===== src/rtl/timer_ctrl.sv =====
// Control FSM for the BCD MM:SS stopwatch core: button conditioning, run/pause/lap/alarm sequencing.
// Defining TIMER_CTRL_DEBOUNCE_EN inserts a DB_CYC-sample debouncer after each button synchronizer.
module timer_ctrl #(
    parameter logic [15:0] LIMIT_BCD = 16'h5959,
    parameter int          CLR_CYC   = 4,
    parameter int          DB_CYC    = 16
) (
    input  logic        CLK,
    input  logic        rstn,
    input  logic        btn_ss,
    input  logic        btn_lap,
    input  logic        btn_clr,
    input  logic [15:0] bcd_tim,
    output logic        tim_rstn,
    output logic        tim_actv,
    output logic [15:0] disp_bcd,
    output logic        running,
    output logic        alarm
);
    localparam int CntW = $clog2(CLR_CYC);

    if (CLR_CYC < 2 || DB_CYC < 1) begin : g_bad_params
        $error("timer_ctrl: CLR_CYC must be at least 2 and DB_CYC at least 1");
    end

    typedef enum logic [2:0] {
        S_CLEAR,
        S_IDLE,
        S_RUN,
        S_LAP,
        S_PAUSE,
        S_ALARM
    } state_t;

    state_t          state;
    state_t          state_nxt;
    logic            actv_nxt;
    logic            lap_load;
    logic            clr_done;
    logic [CntW-1:0] clr_cnt;
    logic [15:0]     lap_reg;

    logic [2:0] btn_raw;
    logic [2:0] btn_meta;
    logic [2:0] btn_sync;
    logic [2:0] btn_lvl;
    logic [2:0] btn_lvl_q;
    logic [2:0] btn_evt;
    logic       ev_ss;
    logic       ev_lap;
    logic       ev_clr;

    assign btn_raw = {btn_clr, btn_lap, btn_ss};

    always_ff @(posedge CLK or negedge rstn) begin
        if (!rstn) begin
            btn_meta <= '0;
            btn_sync <= '0;
        end else begin
            btn_meta <= btn_raw;
            btn_sync <= btn_meta;
        end
    end

`ifdef TIMER_CTRL_DEBOUNCE_EN
    localparam int DbW = $clog2(DB_CYC + 1);

    // The level only follows the synchronized input after DB_CYC consecutive differing samples.
    for (genvar i = 0; i < 3; i++) begin : g_db
        logic [DbW-1:0] db_cnt;
        logic           db_lvl;

        always_ff @(posedge CLK or negedge rstn) begin
            if (!rstn) begin
                db_cnt <= '0;
                db_lvl <= 1'b0;
            end else if (btn_sync[i] == db_lvl) begin
                db_cnt <= '0;
            end else if (db_cnt == DbW'(DB_CYC - 1)) begin
                db_cnt <= '0;
                db_lvl <= btn_sync[i];
            end else begin
                db_cnt <= db_cnt + 1'b1;
            end
        end

        assign btn_lvl[i] = db_lvl;
    end
`else
    assign btn_lvl = btn_sync;
`endif

    always_ff @(posedge CLK or negedge rstn) begin
        if (!rstn) begin
            btn_lvl_q <= '0;
            btn_evt   <= '0;
        end else begin
            btn_lvl_q <= btn_lvl;
            btn_evt   <= btn_lvl & ~btn_lvl_q;
        end
    end

    assign ev_ss    = btn_evt[0];
    assign ev_lap   = btn_evt[1];
    assign ev_clr   = btn_evt[2];
    assign clr_done = (clr_cnt == CntW'(CLR_CYC - 1));

    always_ff @(posedge CLK or negedge rstn) begin
        if (!rstn) begin
            state <= S_CLEAR;
        end else begin
            state <= state_nxt;
        end
    end

    // Priority inside each state: clr, then the limit compare, then ss, then lap.
    always_comb begin
        state_nxt = state;
        actv_nxt  = 1'b0;
        lap_load  = 1'b0;
        case (state)
            S_CLEAR: begin
                if (clr_done) begin
                    state_nxt = S_IDLE;
                end
            end
            S_IDLE, S_PAUSE: begin
                if (ev_clr) begin
                    state_nxt = S_CLEAR;
                end else if (ev_ss) begin
                    state_nxt = S_RUN;
                    actv_nxt  = 1'b1;
                end
            end
            S_RUN, S_LAP: begin
                if (ev_clr) begin
                    state_nxt = S_CLEAR;
                end else if (bcd_tim == LIMIT_BCD) begin
                    state_nxt = S_ALARM;
                    actv_nxt  = 1'b1;
                end else if (ev_ss) begin
                    state_nxt = S_PAUSE;
                    actv_nxt  = 1'b1;
                end else if (ev_lap) begin
                    if (state == S_RUN) begin
                        state_nxt = S_LAP;
                        lap_load  = 1'b1;
                    end else begin
                        state_nxt = S_RUN;
                    end
                end
            end
            S_ALARM: begin
                if (ev_clr || ev_ss) begin
                    state_nxt = S_CLEAR;
                end
            end
            default: begin
                state_nxt = S_CLEAR;
            end
        endcase
    end

    // Core controls track the next state; display flags follow the current state one cycle later.
    always_ff @(posedge CLK or negedge rstn) begin
        if (!rstn) begin
            tim_rstn <= 1'b0;
            tim_actv <= 1'b0;
            disp_bcd <= 16'h0000;
            running  <= 1'b0;
            alarm    <= 1'b0;
            lap_reg  <= 16'h0000;
            clr_cnt  <= '0;
        end else begin
            tim_rstn <= (state_nxt != S_CLEAR);
            tim_actv <= actv_nxt;
            running  <= (state == S_RUN) || (state == S_LAP);
            alarm    <= (state == S_ALARM);
            if (lap_load) begin
                lap_reg <= bcd_tim;
            end
            if (state == S_CLEAR && !clr_done) begin
                clr_cnt <= clr_cnt + 1'b1;
            end else begin
                clr_cnt <= '0;
            end
            case (state)
                S_CLEAR: disp_bcd <= 16'h0000;
                S_LAP:   disp_bcd <= lap_reg;
                S_ALARM: disp_bcd <= LIMIT_BCD;
                default: disp_bcd <= bcd_tim;
            endcase
        end
    end

endmodule


===== config.mk =====
export PLATFORM = ihp-sg13g2
export DESIGN_NAME = timer_ctrl
export DESIGN_NICKNAME = d
export VERILOG_FILES = /design/src/rtl/timer_ctrl.sv
export SDC_FILE = /design/constraint.sdc
export NUM_CORES = 1
export LEC_CHECK = 0
export BUFFER_PORTS_ARGS = -buffer_cell sg13g2_buf_2
export CORE_MARGIN = 20
export CORE_UTILIZATION = 45
export CTS_CLUSTER_SIZE = 8
export DETAILED_ROUTE_END_ITERATION = 8
export HOLD_SLACK_MARGIN = 0.1
export PLACE_DENSITY = 0.65
export SYNTH_ARGS = -nofsm -noshare
export SYNTH_HDL_FRONTEND = slang
export SYNTH_SLANG_ARGS = --single-unit

===== constraint.sdc =====
create_clock -name CLK -period 3.02 [get_ports CLK]
set_input_delay 0.604 -clock CLK [delete_from_list [all_inputs] [get_ports CLK]]
set_output_delay 0.604 -clock CLK [all_outputs]
set_load 0.03 [all_outputs]

===== ihp-sg13g2_excerpts/config.mk =====
# From ihp-sg13g2/config.mk (excerpt)
# The design's config.mk overrides what is set with ?=.
export DONT_USE_CELLS += \
sg13g2_lgcp_1 \
sg13g2_sighold \
sg13g2_slgcp_1 \
sg13g2_dfrbp_2
export CORE_MARGIN ?= 17.5
export PLACE_DENSITY ?= 0.65
export MIN_ROUTING_LAYER    ?= Metal2
export MAX_ROUTING_LAYER    ?= Metal5

===== ihp-sg13g2_excerpts/tech.lef =====
# From ihp-sg13g2/lef/sg13g2_tech.lef (excerpt)
LAYER Metal1
  TYPE ROUTING ;
  DIRECTION HORIZONTAL ;
  PITCH 0.42 ;
  WIDTH 0.16 ;
END Metal1
LAYER Metal2
  TYPE ROUTING ;
  DIRECTION VERTICAL ;
  PITCH 0.48 ;
  WIDTH 0.20 ;
END Metal2
LAYER Metal3
  TYPE ROUTING ;
  DIRECTION HORIZONTAL ;
  PITCH 0.42 ;
  WIDTH 0.20 ;
END Metal3
LAYER Metal4
  TYPE ROUTING ;
  DIRECTION VERTICAL ;
  PITCH 0.48 ;
  WIDTH 0.20 ;
END Metal4
LAYER Metal5
  TYPE ROUTING ;
  DIRECTION HORIZONTAL ;
  PITCH 0.42 ;
  WIDTH 0.20 ;
END Metal5
# From ihp-sg13g2/lef/sg13g2_stdcell.lef (excerpt)
SITE CoreSite
  CLASS CORE ;
  SIZE 0.48 BY 3.78 ;
END CoreSite

===== ihp-sg13g2_excerpts/setRC.tcl =====
# From ihp-sg13g2/setRC.tcl (excerpt)
# kohm/um and pF/um, for estimates until the routed wires are extracted.
set_layer_rc -layer Metal2 -resistance 2.53519E-03 -capacitance 1.69121E-04
set_layer_rc -layer Metal3 -resistance 1.54329E-03 -capacitance 1.82832E-04
set_layer_rc -layer Metal4 -resistance 6.31424E-04 -capacitance 1.66454E-04
set_layer_rc -layer Metal5 -resistance 6.84051E-04 -capacitance 8.57431E-05
set_wire_rc -signal -resistance 2.07259E-03 -capacitance 1.73072E-04
set_wire_rc -clock -resistance 2.48603E-03 -capacitance 1.44812E-04

===== ihp-sg13g2_excerpts/cells.lib =====
/* Excerpt of the cell library that the flow read, with its values unchanged. It holds, for a
   selection of cell families, the type with the most total area after synthesis of the first run.
   Some cells of the worst setup path after layout of the first run are included. Delay tables are
   given for some arcs of that path. Everything else is left out. */
/* ihp-sg13g2/lib/sg13g2_stdcell_typ_1p20V_25C.lib */
library (sg13g2_stdcell_typ_1p20V_25C) {
  delay_model : table_lookup;
  capacitive_load_unit (1,pf);
  leakage_power_unit : "1pW";
  time_unit : "1ns";
  voltage_unit : "1V";
  nom_temperature : 25;
  nom_voltage : 1.2;
  operating_conditions (sg13g2_stdcell_typ_1p20V_25C) {
    process : 1;
    temperature : 25;
    voltage : 1.2;
  }
  lu_table_template (TIMING_DELAY_7x7ds1) {
    variable_1 : input_net_transition;
    variable_2 : total_output_net_capacitance;
  }
  cell (sg13g2_dfrbpq_1) {
    area : 48.9888;
    cell_leakage_power : 510.516;
    pin (Q) {
      direction : "output";
      function : "IQ";
    }
    pin (CLK) {
      direction : "input";
      capacitance : 0.00276968;
      rise_capacitance : 0.00296935;
      fall_capacitance : 0.00253673;
    }
    pin (D) {
      direction : "input";
      capacitance : 0.00141962;
      rise_capacitance : 0.00140953;
      fall_capacitance : 0.00142972;
    }
    pin (RESET_B) {
      direction : "input";
      capacitance : 0.00508666;
      rise_capacitance : 0.00509659;
      fall_capacitance : 0.00507838;
    }
    ff (IQ,IQN) {
      clear : "RESET_B'";
      clocked_on : "CLK";
      next_state : "D";
    }
  }
  cell (sg13g2_mux2_1) {
    area : 18.144;
    cell_leakage_power : 246.339;
    pin (X) {
      direction : "output";
      function : "(!S*A0)+(S*A1)";
    }
    pin (A0) {
      direction : "input";
      capacitance : 0.00278055;
      rise_capacitance : 0.00282301;
      fall_capacitance : 0.00273808;
    }
    pin (A1) {
      direction : "input";
      capacitance : 0.00288461;
      rise_capacitance : 0.0029269;
      fall_capacitance : 0.00284232;
    }
    pin (S) {
      direction : "input";
      capacitance : 0.00505031;
      rise_capacitance : 0.00509659;
      fall_capacitance : 0.00500403;
    }
  }
  cell (sg13g2_nand2b_1) {
    area : 9.072;
    cell_leakage_power : 128.618;
    pin (Y) {
      direction : "output";
      function : "!(!A_N*B)";
    }
    pin (A_N) {
      direction : "input";
      capacitance : 0.00224218;
      rise_capacitance : 0.0022721;
      fall_capacitance : 0.00221226;
    }
    pin (B) {
      direction : "input";
      capacitance : 0.00302537;
      rise_capacitance : 0.00314371;
      fall_capacitance : 0.00290704;
    }
  }
  cell (sg13g2_nand4_1) {
    area : 10.8864;
    pin (Y) {
      direction : "output";
      function : "!(A*B*C*D)";
      timing () {
        related_pin : "D";
        timing_sense : negative_unate;
        timing_type : combinational;
        cell_fall (TIMING_DELAY_7x7ds1) {
          index_1 ("0.0186, 0.0966, 0.174, 0.3294, 0.6408, 1.263, 2.5074");
          index_2 ("0.001, 0.0234, 0.039, 0.0648, 0.108, 0.18, 0.3");
          values ( \
            "0.0829563, 0.26089, 0.383439, 0.585524, 0.924268, 1.4886, 2.429", \
            "0.108794, 0.289985, 0.412895, 0.615797, 0.954387, 1.51909, 2.45905", \
            "0.1265, 0.313436, 0.436884, 0.639755, 0.978807, 1.54337, 2.48389", \
            "0.15249, 0.354015, 0.480567, 0.684932, 1.02435, 1.58912, 2.53059", \
            "0.187634, 0.422377, 0.557601, 0.77073, 1.11463, 1.68012, 2.62139", \
            "0.228723, 0.531543, 0.685669, 0.918641, 1.28188, 1.86062, 2.80524", \
            "0.284925, 0.693449, 0.885356, 1.15815, 1.56272, 2.18255, 3.1595" \
          );
        }
      }
    }
    pin (A) {
      direction : "input";
      capacitance : 0.00287103;
      rise_capacitance : 0.00290247;
      fall_capacitance : 0.00283958;
    }
    pin (B) {
      direction : "input";
      capacitance : 0.00301034;
      rise_capacitance : 0.00310698;
      fall_capacitance : 0.00291369;
    }
    pin (C) {
      direction : "input";
      capacitance : 0.00302907;
      rise_capacitance : 0.00313842;
      fall_capacitance : 0.00291972;
    }
    pin (D) {
      direction : "input";
      capacitance : 0.00299934;
      rise_capacitance : 0.00312127;
      fall_capacitance : 0.00287742;
    }
  }
  cell (sg13g2_nor2b_1) {
    area : 9.072;
    pin (Y) {
      direction : "output";
      function : "!(A+!B_N)";
      timing () {
        related_pin : "B_N";
        timing_sense : positive_unate;
        timing_type : combinational;
        cell_rise (TIMING_DELAY_7x7ds1) {
          index_1 ("0.0186, 0.0966, 0.174, 0.3294, 0.6408, 1.263, 2.5074");
          index_2 ("0.001, 0.0234, 0.039, 0.0648, 0.108, 0.18, 0.3");
          values ( \
            "0.0718906, 0.203199, 0.292994, 0.441362, 0.689935, 1.10338, 1.79305", \
            "0.105429, 0.236985, 0.327056, 0.475574, 0.724119, 1.13847, 1.82787", \
            "0.126989, 0.258726, 0.348764, 0.49739, 0.746092, 1.15988, 1.85035", \
            "0.15766, 0.290193, 0.380441, 0.529099, 0.777586, 1.19165, 1.88131", \
            "0.199678, 0.335331, 0.425212, 0.574097, 0.822785, 1.23694, 1.92687", \
            "0.257633, 0.399417, 0.489182, 0.638048, 0.887326, 1.3009, 1.99071", \
            "0.33249, 0.488753, 0.578974, 0.728364, 0.977157, 1.39116, 2.08124" \
          );
        }
      }
    }
    pin (A) {
      direction : "input";
      capacitance : 0.00292348;
      rise_capacitance : 0.00299738;
      fall_capacitance : 0.00284958;
    }
    pin (B_N) {
      direction : "input";
      capacitance : 0.00226593;
      rise_capacitance : 0.00229613;
      fall_capacitance : 0.00223574;
    }
  }
  cell (sg13g2_o21ai_1) {
    area : 9.072;
    cell_leakage_power : 126.64;
    pin (Y) {
      direction : "output";
      function : "!((A1+A2)*B1)";
    }
    pin (A1) {
      direction : "input";
      capacitance : 0.00337155;
      rise_capacitance : 0.00346418;
      fall_capacitance : 0.00327892;
    }
    pin (A2) {
      direction : "input";
      capacitance : 0.0033406;
      rise_capacitance : 0.00352754;
      fall_capacitance : 0.00315366;
    }
    pin (B1) {
      direction : "input";
      capacitance : 0.00320963;
      rise_capacitance : 0.00329962;
      fall_capacitance : 0.00311964;
    }
  }
}

* Use of the excerpt's cells after synthesis of the first run *
cells by type
  cell type                      number  total area (um2)
  dfrbpq_1                       53      2596.4
  o21ai_1                        23      208.7
  mux2_1                         10      181.4
  nand2b_1                       19      172.4
  nor2b_1                        18      163.3
  nand4_1                        2       21.8
  types not in the excerpt (21)  87      914.4
  total                          212     4258.4

* Cell delays on the worst setup path of the routed design of the first run *
Loads are pin plus wire capacitance. Wire resistance can move a delay away from a plain table lookup.

start of the path
  path type = input to register
  input arrival = 0.6040 ns

arc by arc
  cell type  pins      transitions   input wire delay (ns)  input transition (ns)  fanout  load capacitance (pF)  arc delay (ns)  output arrival (ns)
  buf_2      A -> X    rise -> rise  0.0000                 0.0001                 5       0.0192                 0.0749          0.6789
  nor2b_1    B_N -> Y  rise -> rise  0.0002                 0.0484                 1       0.0042                 0.1036          0.7827
  nand4_1    D -> Y    rise -> fall  0.0000                 0.0549                 4       0.0189                 0.2380          1.0207
  o21ai_1    A2 -> Y   fall -> rise  0.0003                 0.2336                 5       0.0262                 0.3316          1.3527
  buf_1      A -> X    rise -> rise  0.0003                 0.2989                 8       0.0538                 0.2806          1.6336
  mux2_1     S -> X    rise -> fall  0.0009                 0.2244                 1       0.0060                 0.2179          1.8524

end of the path
  arrival time = 1.8524 ns
  data required time = 3.1422 ns
  setup slack = 1.2898 ns

==> results of run 1 <==
## routing by layer
layer / up-vias / track usage
Metal1: 893 / -
Metal5: - / 0
Metal3: 28 / 0.07783
Metal4: 0 / 0
Metal2: 739 / 0.1365
## metrics by stage
step	hold WS [ps]	instance area, um2
final	196.7	4786
after global routing	199.5	4786
after CTS	197.0	4786
after detailed placement	184.2	4639
after global placement	186.9	4639
after floorplan	183.6	4258
## placed cells by master, fill, tap and decap left out
cell | synthesis | final
nor4_1 | 3 | 3
nand2_1 | 8 | 8
and2_1 | 2 | 2
buf_4 | 1 | 9
a21o_1 | 4 | 4
nand2b_1 | 19 | 19
mux2_2 | 6 | 6
or4_1 | 1 | 1
a221oi_1 | 8 | 8
o21ai_1 | 23 | 23
nand4_1 | 2 | 2
nor2b_2 | 2 | 2
nor2b_1 | 18 | 18
inv_1 | 4 | 7
a22oi_1 | 1 | 1
buf_1 | 9 | 21
nand3b_1 | 1 | 1
or3_1 | 1 | 1
buf_2 | 2 | 41
nor3_1 | 1 | 1
or2_1 | 1 | 1
mux2_1 | 10 | 10
nor2_1 | 18 | 18
dfrbpq_1 | 53 | 53
xnor2_1 | 2 | 2
a21oi_1 | 11 | 11
## power groups by stage
stage               Clock [mW]  Combinational (mW)  Sequential [mW]
floorplan                    0               0.250             1.37
global placement             0               0.480             1.30
detailed placement           0               0.492             1.30
CTS                      0.262               0.492             1.29
global route             0.281               0.531             1.30
finish                   0.254               0.485             1.29
## cells by family (layout without fill, tap and decap cells)
| family | Yosys count | in the layout | synth area share |
|---|---|---|---|
| XOR/XNOR | 2 | 2 | 0.006817 |
| multiplexers | 16 | 16 | 0.07073 |
| buffers and inverters | 17 | 78 | 0.03877 |
| AND/OR/NAND/NOR | 77 | 77 | 0.1598 |
| AO/OA/AOI/OAI | 47 | 47 | 0.1142 |
| flip-flops | 53 | 53 | 0.6097 |
## worst max path at each step
| stage | end | slack [ps] | depth (start not counted) |
|---|---|---|---|
| floorplan | lap_reg[11] | 1520 | 6 |
| global placement | lap_reg[10] | 1110 | 6 |
| detailed placement | lap_reg[9] | 1000 | 6 |
| CTS | lap_reg[14] | 1260 | 6 |
| global route | lap_reg[14] | 1160 | 6 |
| finish | lap_reg[14] | 1290 | 6 |
## critical path, delay by kind of cell
family	cells	cell delay, ps
compound gates	1	330
buf+inv	2	350
mux	1	220
simple gates	2	340
## area by class of cell
cell class	count	area, um2	share of cell area
sequential	53	2596	0.5425
multi-input combinational	142	1497	0.3127
timing repair buffer	62	524.4	0.1096
clock buffer	9	130.6	0.02729
inverter	4	21.77	0.004549
clock inverter	3	16.33	0.003412
==> out/metrics.csv, run 1 <==
stage;metric;value;unit
routing;DR pass1 iterations;4;
clocking;CTS H-tree depth;3;
final_layout;FILL cells;501;
sta;part of the cycle the worst path needs;0.5729;
synth;Seq cells post-synth;53;
placement;GPL Wtd Cong;0.4923;
clocking;clock-pin slew on the worst setup and hold paths;50;ps
worst_hold_path;worst hold start;btn_meta[1];
power_and_ir_drop;clock group share of total power;0.125;
final_layout;area grow syn2layout;12.40;%
sta;Setup-failing EPs final;0;
outcome;status;finished clean;
worst_setup_path;worst path required time;3140;ps
sta;Slew HR;0.8426;
clocking;Num CTS Buffers;9;
clocking;cts hold-fix bufs;0;
sta;setup TNS;0;ps
synth;area share of the largest cell type after synthesis;0.6097;
sta;Hold Vio Cnt, Final;0;
worst_setup_path;CP arrival;1850;ps
final_layout;share of layout cells above drive strength 1;0.2125;
routing;WL final;7.029;mm
worst_setup_path;Setup CP Type;input pin to flop;
synth;sequential area share after synthesis;0.6097;
routing;DRC violations left;0;
worst_hold_path;Hold Path Sink;btn_lvl[1];
synth;Synth Warn #;1;
routing;Iteration-0 DRC Markers;107;
power_and_ir_drop;worst vdd ir;3.908;mV
worst_setup_path;Worst R2R End;disp_bcd[10];
synth;Syn Inst Count;212;
power_and_ir_drop;sequential power share;0.636;
sta;Pins Over Slew Limit;0;
routing;per-cell routed wire length;25.75;um
worst_hold_path;WHS Path Cells;0;
placement;Post-DP HPWL;5.438;mm
floorplan;die height;137.3;um
synth;cell area after synthesis;4258;um2
worst_setup_path;CP Capture Type;flop;
worst_setup_path;Setup crit start;bcd_tim[8];
routing;Detail Route Antenna Nets;0;
final_layout;nets;293;
worst_setup_path;CP Max Fanout;8;
clocking;CTS max path bufs;2;
worst_setup_path;R2R Setup Slk;1760;ps
routing;Routed Metal3 length;2.979;mm
clocking;clock root cell;buf_4;
final_layout;Antenna Cells;0;
routing;top sig layer;Metal4;
clocking;Worst-Skew Late Latency;240;ps
routing;Metal4 wire len;160;um
power_and_ir_drop;pwr/cell area;423.9;nW/um2
clocking;Post-CTS Setup Inserts;0;
routing;DR vias/cell;6.081;
placement;Inst Count DP;261;
worst_setup_path;critical-path cell list;buf_2, nor2b_1, nand4_1, o21ai_1, buf_1, mux2_1;
power_and_ir_drop;Power Total;2.029;mW
power_and_ir_drop;Pint;1.553;mW
synth;Syn Nets;233;
synth;commonest cells in the netlist;dfrbpq_1, o21ai_1, nand2b_1, nor2_1, nor2b_1;
power_and_ir_drop;combinational fraction of design power;0.239;
clocking;post-cts resize count;0;
final_layout;final core occ;0.5224;
clocking;CTS Sinks;53;
synth;Avg Cell Area, Syn;20.09;um2
floorplan;# Taps;0;
worst_setup_path;worst r2r src;state[1];
power_and_ir_drop;Sw Pwr;0.4754;mW
floorplan;Die Span X;137.3;um
sta;fin crit period;1730;ps
worst_setup_path;slowest stage delay, CP;330;ps
routing;DRT Metal2 WL;3.888;mm
job;max capacitance violation total;0;
final_layout;Non-Filler Instances;273;
grt;vias in the first global route;1699;
grt;antenna violations before repair;0;
grt;global route total overflow;0;
sta;Worst Skew;3.875;ps
synth;top area cells in the synthesized netlist;dfrbpq_1, o21ai_1, mux2_1;
power_and_ir_drop;leakage power;300.5;nW
sta;fmax;578.0;MHz
power_and_ir_drop;Switching Share;0.2343;
clocking;TritonCTS clock tree;done;
synth;Yosys cell types;27;
floorplan;number of rows in the core area;25;
synth;cell taking the most area after synthesis;dfrbpq_1;
floorplan;core area;9163;um2
placement;# port buffers;40;
routing;via count;1660;
synth;Main synth FF type;dfrbpq_1;
sta;Worst-Margin Slew;394.7;ps
floorplan;IO Pins;41;
floorplan;starting density of the core;0.4648;
sta;max-fanout violation count;0;
worst_setup_path;R2R cell count;7;
synth;most frequent cell after synthesis;dfrbpq_1;
grt;global-route wire length before repair;10.77;mm
grt;GRT Total Usage;0.05170;
placement;worst slack, placed;1001;ps
floorplan;die area;18850;um2
grt;largest net degree at the start of global routing;9;
worst_setup_path;startpoint types;input pin;
worst_hold_path;Hold Crit Class;flop to flop;
worst_setup_path;Slowest-stage cell, CP;o21ai_1;
sta;Setup WS post-layout;1290;ps
sta;RSZ-0062 raised after global routing;false;
(Power assumes the default switching activity.)
==> inputs of run 2 (changes only) <==
Clock period 3.02 ns to 1.6 ns, I/O delays scaled along.
==> out/metrics.csv, run 2 (synthesized netlist as in run 1, its figures left out) <==
stage;metric;value;unit;change
floorplan;IO Pins;41;;unchanged
sta;part of the cycle the worst path needs;0.7493;;
clocking;CTS max path bufs;2;;unchanged
routing;per-cell routed wire length;25.50;um;-0.97%
clocking;clock-pin slew on the worst setup and hold paths;50;ps;about the same
sta;RSZ-0062 raised after global routing;false;;
grt;global-route wire length before repair;11.12;mm;+3.3%
worst_setup_path;Setup crit start;state[2];;
grt;vias in the first global route;1711;;+0.71%
worst_setup_path;Worst R2R End;disp_bcd[8];;
sta;setup TNS;0;ps;unchanged
worst_hold_path;worst hold start;btn_clr;;
outcome;status;finished clean;;
worst_setup_path;CP Max Fanout;8;;unchanged
power_and_ir_drop;Pint;2.933;mW;+89%
final_layout;area grow syn2layout;13.29;%;
placement;GPL Wtd Cong;0.4887;;-0.73%
sta;Pins Over Slew Limit;0;;unchanged
clocking;Num CTS Buffers;9;;unchanged
clocking;Post-CTS Setup Inserts;0;;unchanged
sta;Worst Skew;3.647;ps;-0.2278 ps
clocking;Worst-Skew Late Latency;240;ps;about the same
routing;DR pass1 iterations;6;;+2
clocking;CTS Sinks;53;;unchanged
worst_setup_path;worst r2r src;state[2];;
floorplan;# Taps;0;;unchanged
worst_setup_path;CP arrival;1270;ps;-580 ps
worst_hold_path;WHS Path Cells;1;;+1
final_layout;final instance area;4824;um2;+0.80%
placement;worst slack, placed;199.2;ps;-801.9 ps
worst_hold_path;Hold Path Sink;btn_meta[2];;
sta;Setup-failing EPs final;0;;unchanged
grt;global route total overflow;0;;unchanged
grt;Top Usage Layer GRT;Metal2;;
grt;Metal3 GRT Util;0.08500;;+0.007176
routing;Detail Route Antenna Nets;0;;unchanged
floorplan;die height;137.3;um;unchanged
routing;via count;1656;;-0.24%
sta;Worst-Margin Slew;345.1;ps;-49.66 ps
sta;Slew HR;0.8624;;+0.01981
floorplan;Die Span X;137.3;um;unchanged
sta;max-fanout violation count;0;;unchanged
clocking;clock root cell;buf_4;;
sta;fin crit period;1199;ps;
worst_setup_path;CP Capture Type;flop;;
final_layout;commonest non-fill, non-tap cell in the layout;dfrbpq_1;;
clocking;CTS H-tree depth;3;;unchanged
final_layout;Antenna Cells;0;;unchanged
power_and_ir_drop;worst vdd ir;5.952;mV;+52%
grt;Metal4 usage;0;;unchanged
sta;fmax;834.1;MHz;
floorplan;core area;9163;um2;unchanged
clocking;post-cts resize count;0;;unchanged
floorplan;number of rows in the core area;25;;unchanged
power_and_ir_drop;sequential power share;0.639;;+0.003
routing;Iteration-0 DRC Markers;69;;-36%
final_layout;commonest non-fill, non-tap cells in the layout;dfrbpq_1, buf_2, buf_1;;
routing;WL final;7.088;mm;+0.84%
clocking;TritonCTS clock tree;done;;
worst_setup_path;R2R cell count;5;;-2
worst_setup_path;Setup CP Type;flop to flop;;
power_and_ir_drop;leakage power;295.2;nW;-1.8%
grt;largest net degree at the start of global routing;9;;unchanged
grt;Metal2 Track Usage GR;0.1357;;-0.0007389
worst_setup_path;R2R Setup Slk;400;ps;-1360 ps
grt;antenna violations before repair;0;;unchanged
routing;DR vias/cell;5.957;;-2.0%
power_and_ir_drop;pwr/cell area;793.6;nW/um2;+87%
final_layout;nets;298;;+1.7%
worst_setup_path;startpoint types;flop;;
placement;# port buffers;40;;unchanged
grt;GRT Total Usage;0.05361;;+0.001905
final_layout;final core occ;0.5265;;+0.004159
clocking;cts hold-fix bufs;0;;unchanged
power_and_ir_drop;combinational fraction of design power;0.235;;-0.004
power_and_ir_drop;clock group share of total power;0.126;;about the same
floorplan;starting density of the core;0.4648;;unchanged
sta;Hold Vio Cnt, Final;0;;unchanged
routing;DRC violations left;0;;unchanged
power_and_ir_drop;Switching Share;0.2339;;-0.0004145
job;max capacitance violation total;0;;unchanged
power_and_ir_drop;Sw Pwr;0.8956;mW;+88%
worst_setup_path;worst path required time;1670;ps;-1470 ps
sta;Setup WS post-layout;401.2;ps;-888.6 ps
floorplan;die area;18850;um2;unchanged
final_layout;share of layout cells above drive strength 1;0.2122;;-0.0002240
worst_hold_path;Hold Crit Class;input pin to flop;;
placement;dpl cell area;4678;um2;+0.82%
placement;Post-DP HPWL;5.437;mm;about the same
## run 2: worst max-delay path by stage
stage,endpoint,slack [ps],depth (start not counted)
CTS,disp_bcd[8],390,5
finish,disp_bcd[8],400,5
global route,disp_bcd[8],260,5
floorplan,lap_reg[11],380,6
detailed placement,lap_reg[8],200,6
global placement,lap_reg[9],240,6
## run 2: cell type report
type / instances / area, um2
fillers: 512 / 4338
flip-flops and latches: 53 / 2596
multi-input cells: 142 / 1497
repair buffers: 67 / 562.5
clock buffers: 9 / 130.6
inverters: 4 / 21.77
clock inverters: 3 / 16.33
## run 2: metrics by stage
step | power [mW] | hold WS (ps) | cells
after global routing | 4.013 | 134.8 | 278
after global placement | 3.370 | 184.3 | 266
after CTS | 3.864 | 158.8 | 278
after floorplan | 3.067 | 183.6 | 212
final | 3.829 | 170.4 | 278
after detailed placement | 3.384 | 185.9 | 266
## run 2: worst max-delay path, stage by stage (launching register included)
cell and delay [ps]:
dfrbpq_1 260, buf_1 150, nand2b_1 110, buf_1 200, o21ai_1 100, a221oi_1 210
## run 2: power groups by stage
| stage | combinational, mW | clock, mW | sequential (mW) |
|---|---|---|---|
| 6_report | 0.901 | 0.481 | 2.45 |
| 5_1_grt | 0.988 | 0.549 | 2.48 |
| 2_1_floorplan | 0.472 | 0 | 2.59 |
| 3_5_place_dp | 0.912 | 0 | 2.47 |
| 3_3_place_gp | 0.898 | 0 | 2.47 |
| 4_1_cts | 0.912 | 0.500 | 2.45 |
## run 2: routing by layer
layer	up-vias	wire length, um
Metal1	901	-
Metal2	731	3852
Metal3	24	3122
Metal4	0	113
Metal5	-	0
==> inputs of run 3 (changes only) <==
Clock period 1.6 ns to 1.2 ns, I/O delays scaled along.
==> out/metrics.csv, run 3 (synthesized netlist as in run 1, its figures left out) <==
stage;metric;value;unit;change
outcome;status;finished clean;;
sta;part of the cycle the worst path needs;0.8769;;+0.1276
floorplan;# Taps;0;;unchanged
routing;DR pass1 iterations;4;;-2
sta;Worst-Margin Slew;212.2;ps;-132.9 ps
worst_setup_path;CP Capture Type;flop;;
worst_setup_path;startpoint types;flop;;
worst_setup_path;R2R Setup Slk;150;ps;-250 ps
routing;DR vias/cell;5.658;;-5.0%
final_layout;FILL cells;522;;+2.0%
grt;largest net degree at the start of global routing;9;;unchanged
grt;vias in the first global route;1785;;+4.3%
clocking;CTS Sinks;53;;unchanged
routing;Detail Route Antenna Nets;0;;unchanged
worst_setup_path;crit path buf inv count;3;;+1
placement;Post-DP HPWL;5.420;mm;-0.31%
worst_setup_path;slowest stage delay, CP;190;ps;-70 ps
worst_setup_path;Worst R2R End;disp_bcd[13];;
final_layout;Antenna Cells;0;;unchanged
sta;Pins Over Slew Limit;0;;unchanged
clocking;CTS max path bufs;2;;unchanged
final_layout;commonest non-fill, non-tap cell in the layout;dfrbpq_1;;
worst_setup_path;most frequent CP cell;buf_1;;
sta;RSZ-0062 raised after global routing;false;;
clocking;post-cts resize count;0;;unchanged
worst_setup_path;R2R cell count;5;;unchanged
floorplan;number of rows in the core area;25;;unchanged
worst_setup_path;worst r2r src;state[1];;
routing;DRC violations left;0;;unchanged
final_layout;final instance area;5031;um2;+4.3%
placement;worst slack, placed;-36.06;ps;-235.3 ps
worst_setup_path;CP arrival;1150;ps;-120 ps
job;max capacitance violation total;0;;unchanged
worst_setup_path;cell family with the largest share of critical-path delay;buffers and inverters;;
worst_setup_path;WP depth;5;;unchanged
routing;via count;1703;;+2.8%
worst_setup_path;worst path required time;1300;ps;-370 ps
sta;Setup WS post-layout;147.8;ps;-253.4 ps
final_layout;commonest non-fill, non-tap cells in the layout;dfrbpq_1, buf_2, buf_1;;
sta;Hold Vio Cnt, Final;0;;unchanged
power_and_ir_drop;leakage power;282.0;nW;-4.5%
floorplan;starting density of the core;0.4648;;unchanged
floorplan;die height;137.3;um;unchanged
grt;antenna violations before repair;0;;unchanged
sta;setup TNS;0;ps;unchanged
floorplan;IO Pins;41;;unchanged
power_and_ir_drop;pwr/cell area;1017;nW/um2;+28%
sta;Worst Skew;3.653;ps;+0.005900 ps
floorplan;Die Span X;137.3;um;unchanged
routing;per-cell routed wire length;23.32;um;-8.6%
clocking;Worst-Skew Late Latency;230;ps;about the same
worst_setup_path;CP Max Fanout;8;;unchanged
placement;GPL Wtd Cong;0.4886;;about the same
worst_setup_path;end of the critical path;disp_bcd[13];;
routing;Iteration-0 DRC Markers;46;;-33%
routing;WL final;7.018;mm;-0.99%
worst_hold_path;Hold Crit Class;input pin to flop;;
grt;GRT Total Usage;0.05303;;-0.0005821
clocking;CTS H-tree depth;3;;unchanged
power_and_ir_drop;worst vdd ir;4.936;mV;-17%
grt;global route total overflow;0;;unchanged
worst_setup_path;Setup crit start;state[1];;
final_layout;nets;321;;+7.7%
placement;# port buffers;40;;unchanged
clocking;clock root cell;buf_4;;
sta;Slew HR;0.9154;;+0.05299
worst_setup_path;Slowest-stage cell, CP;dfrbpq_1;;
grt;global-route wire length before repair;11.18;mm;+0.51%
sta;fmax;950.4;MHz;+14%
sta;Setup-failing EPs final;0;;unchanged
clocking;TritonCTS clock tree;done;;
placement;dpl cell area;4835;um2;+3.4%
worst_setup_path;critical-path cell list;buf_1, buf_1, buf_1, a21oi_1, o21ai_1;;
sta;fin crit period;1052;ps;-146.6 ps
sta;max-fanout violation count;0;;unchanged
clocking;clock-pin slew on the worst setup and hold paths;50;ps;about the same
final_layout;share of layout cells above drive strength 1;0.2093;;-0.002928
clocking;Num CTS Buffers;9;;unchanged
worst_setup_path;Setup CP Type;flop to flop;;
floorplan;die area;18850;um2;unchanged
final_layout;area grow syn2layout;18.15;%;
floorplan;core area;9163;um2;unchanged
## run 3: layout make-up
type                            instances  area, um2  area share
Inverter                                4      21.77    0.004327
Sequential cell                        53       2596      0.5160
Timing Repair Buffer                   90      769.3      0.1529
Clock buffer                            9      130.6     0.02596
Multi-Input combinational cell        142       1497      0.2975
Clock inverter                          3      16.33    0.003246
## run 3: what timing repair did
| item | 4_1_cts | 5_1_grt |
|---|---|---|
| hold endpoints to repair | 3 | 0 |
| setup buffers | 0 | 0 |
| hold buffers | 3 | 0 |
## run 3: worst register-to-register path, stage delays in order (launching register included)
cell and delay (ps):
dfrbpq_1 190, buf_1 160, buf_1 190, buf_1 190, a21oi_1 100, o21ai_1 100
## run 3: worst min path at each step
stage	from	end	slack, ps	depth (start not counted)
2_1_floorplan	btn_meta[0]	btn_lvl[0]	180	0
3_3_place_gp	btn_meta[1]	btn_lvl[1]	180	0
3_5_place_dp	btn_meta[0]	btn_lvl[0]	180	0
4_1_cts	bcd_tim[5]	disp_bcd[5]	180	3
5_1_grt	bcd_tim[5]	disp_bcd[5]	170	3
6_report	bcd_tim[5]	disp_bcd[5]	190	3
## run 3: metal layers
layer,share of wire,GRT usage,vias to the layer above,wire [um]
Metal2,0.54,0.1342,733,3798
Metal3,0.44,0.08243,21,3053
Metal5,0,0,-,0
Metal4,0.024,0.002217,0,167
Metal1,-,-,949,-
## run 3: where the power goes
| group | internal [mW] | total, mW | switching, mW |
|---|---|---|---|
| Sequential | 3.11 | 3.25 | 0.146 |
| Clock | 0.284 | 0.638 | 0.355 |
| Combinational | 0.540 | 1.22 | 0.685 |
## run 3: per-stage QoR
stage	std cells	power (mW)	hold slack (ps)	utilization
after floorplan	212	4.089	183.6	-
after global placement	286	4.512	184.7	0.5277
after detailed placement	286	4.531	184.2	0.5277
after CTS	301	5.177	182.9	0.5491
after global routing	301	5.366	171.5	0.5491
final	301	5.116	193.4	0.5491
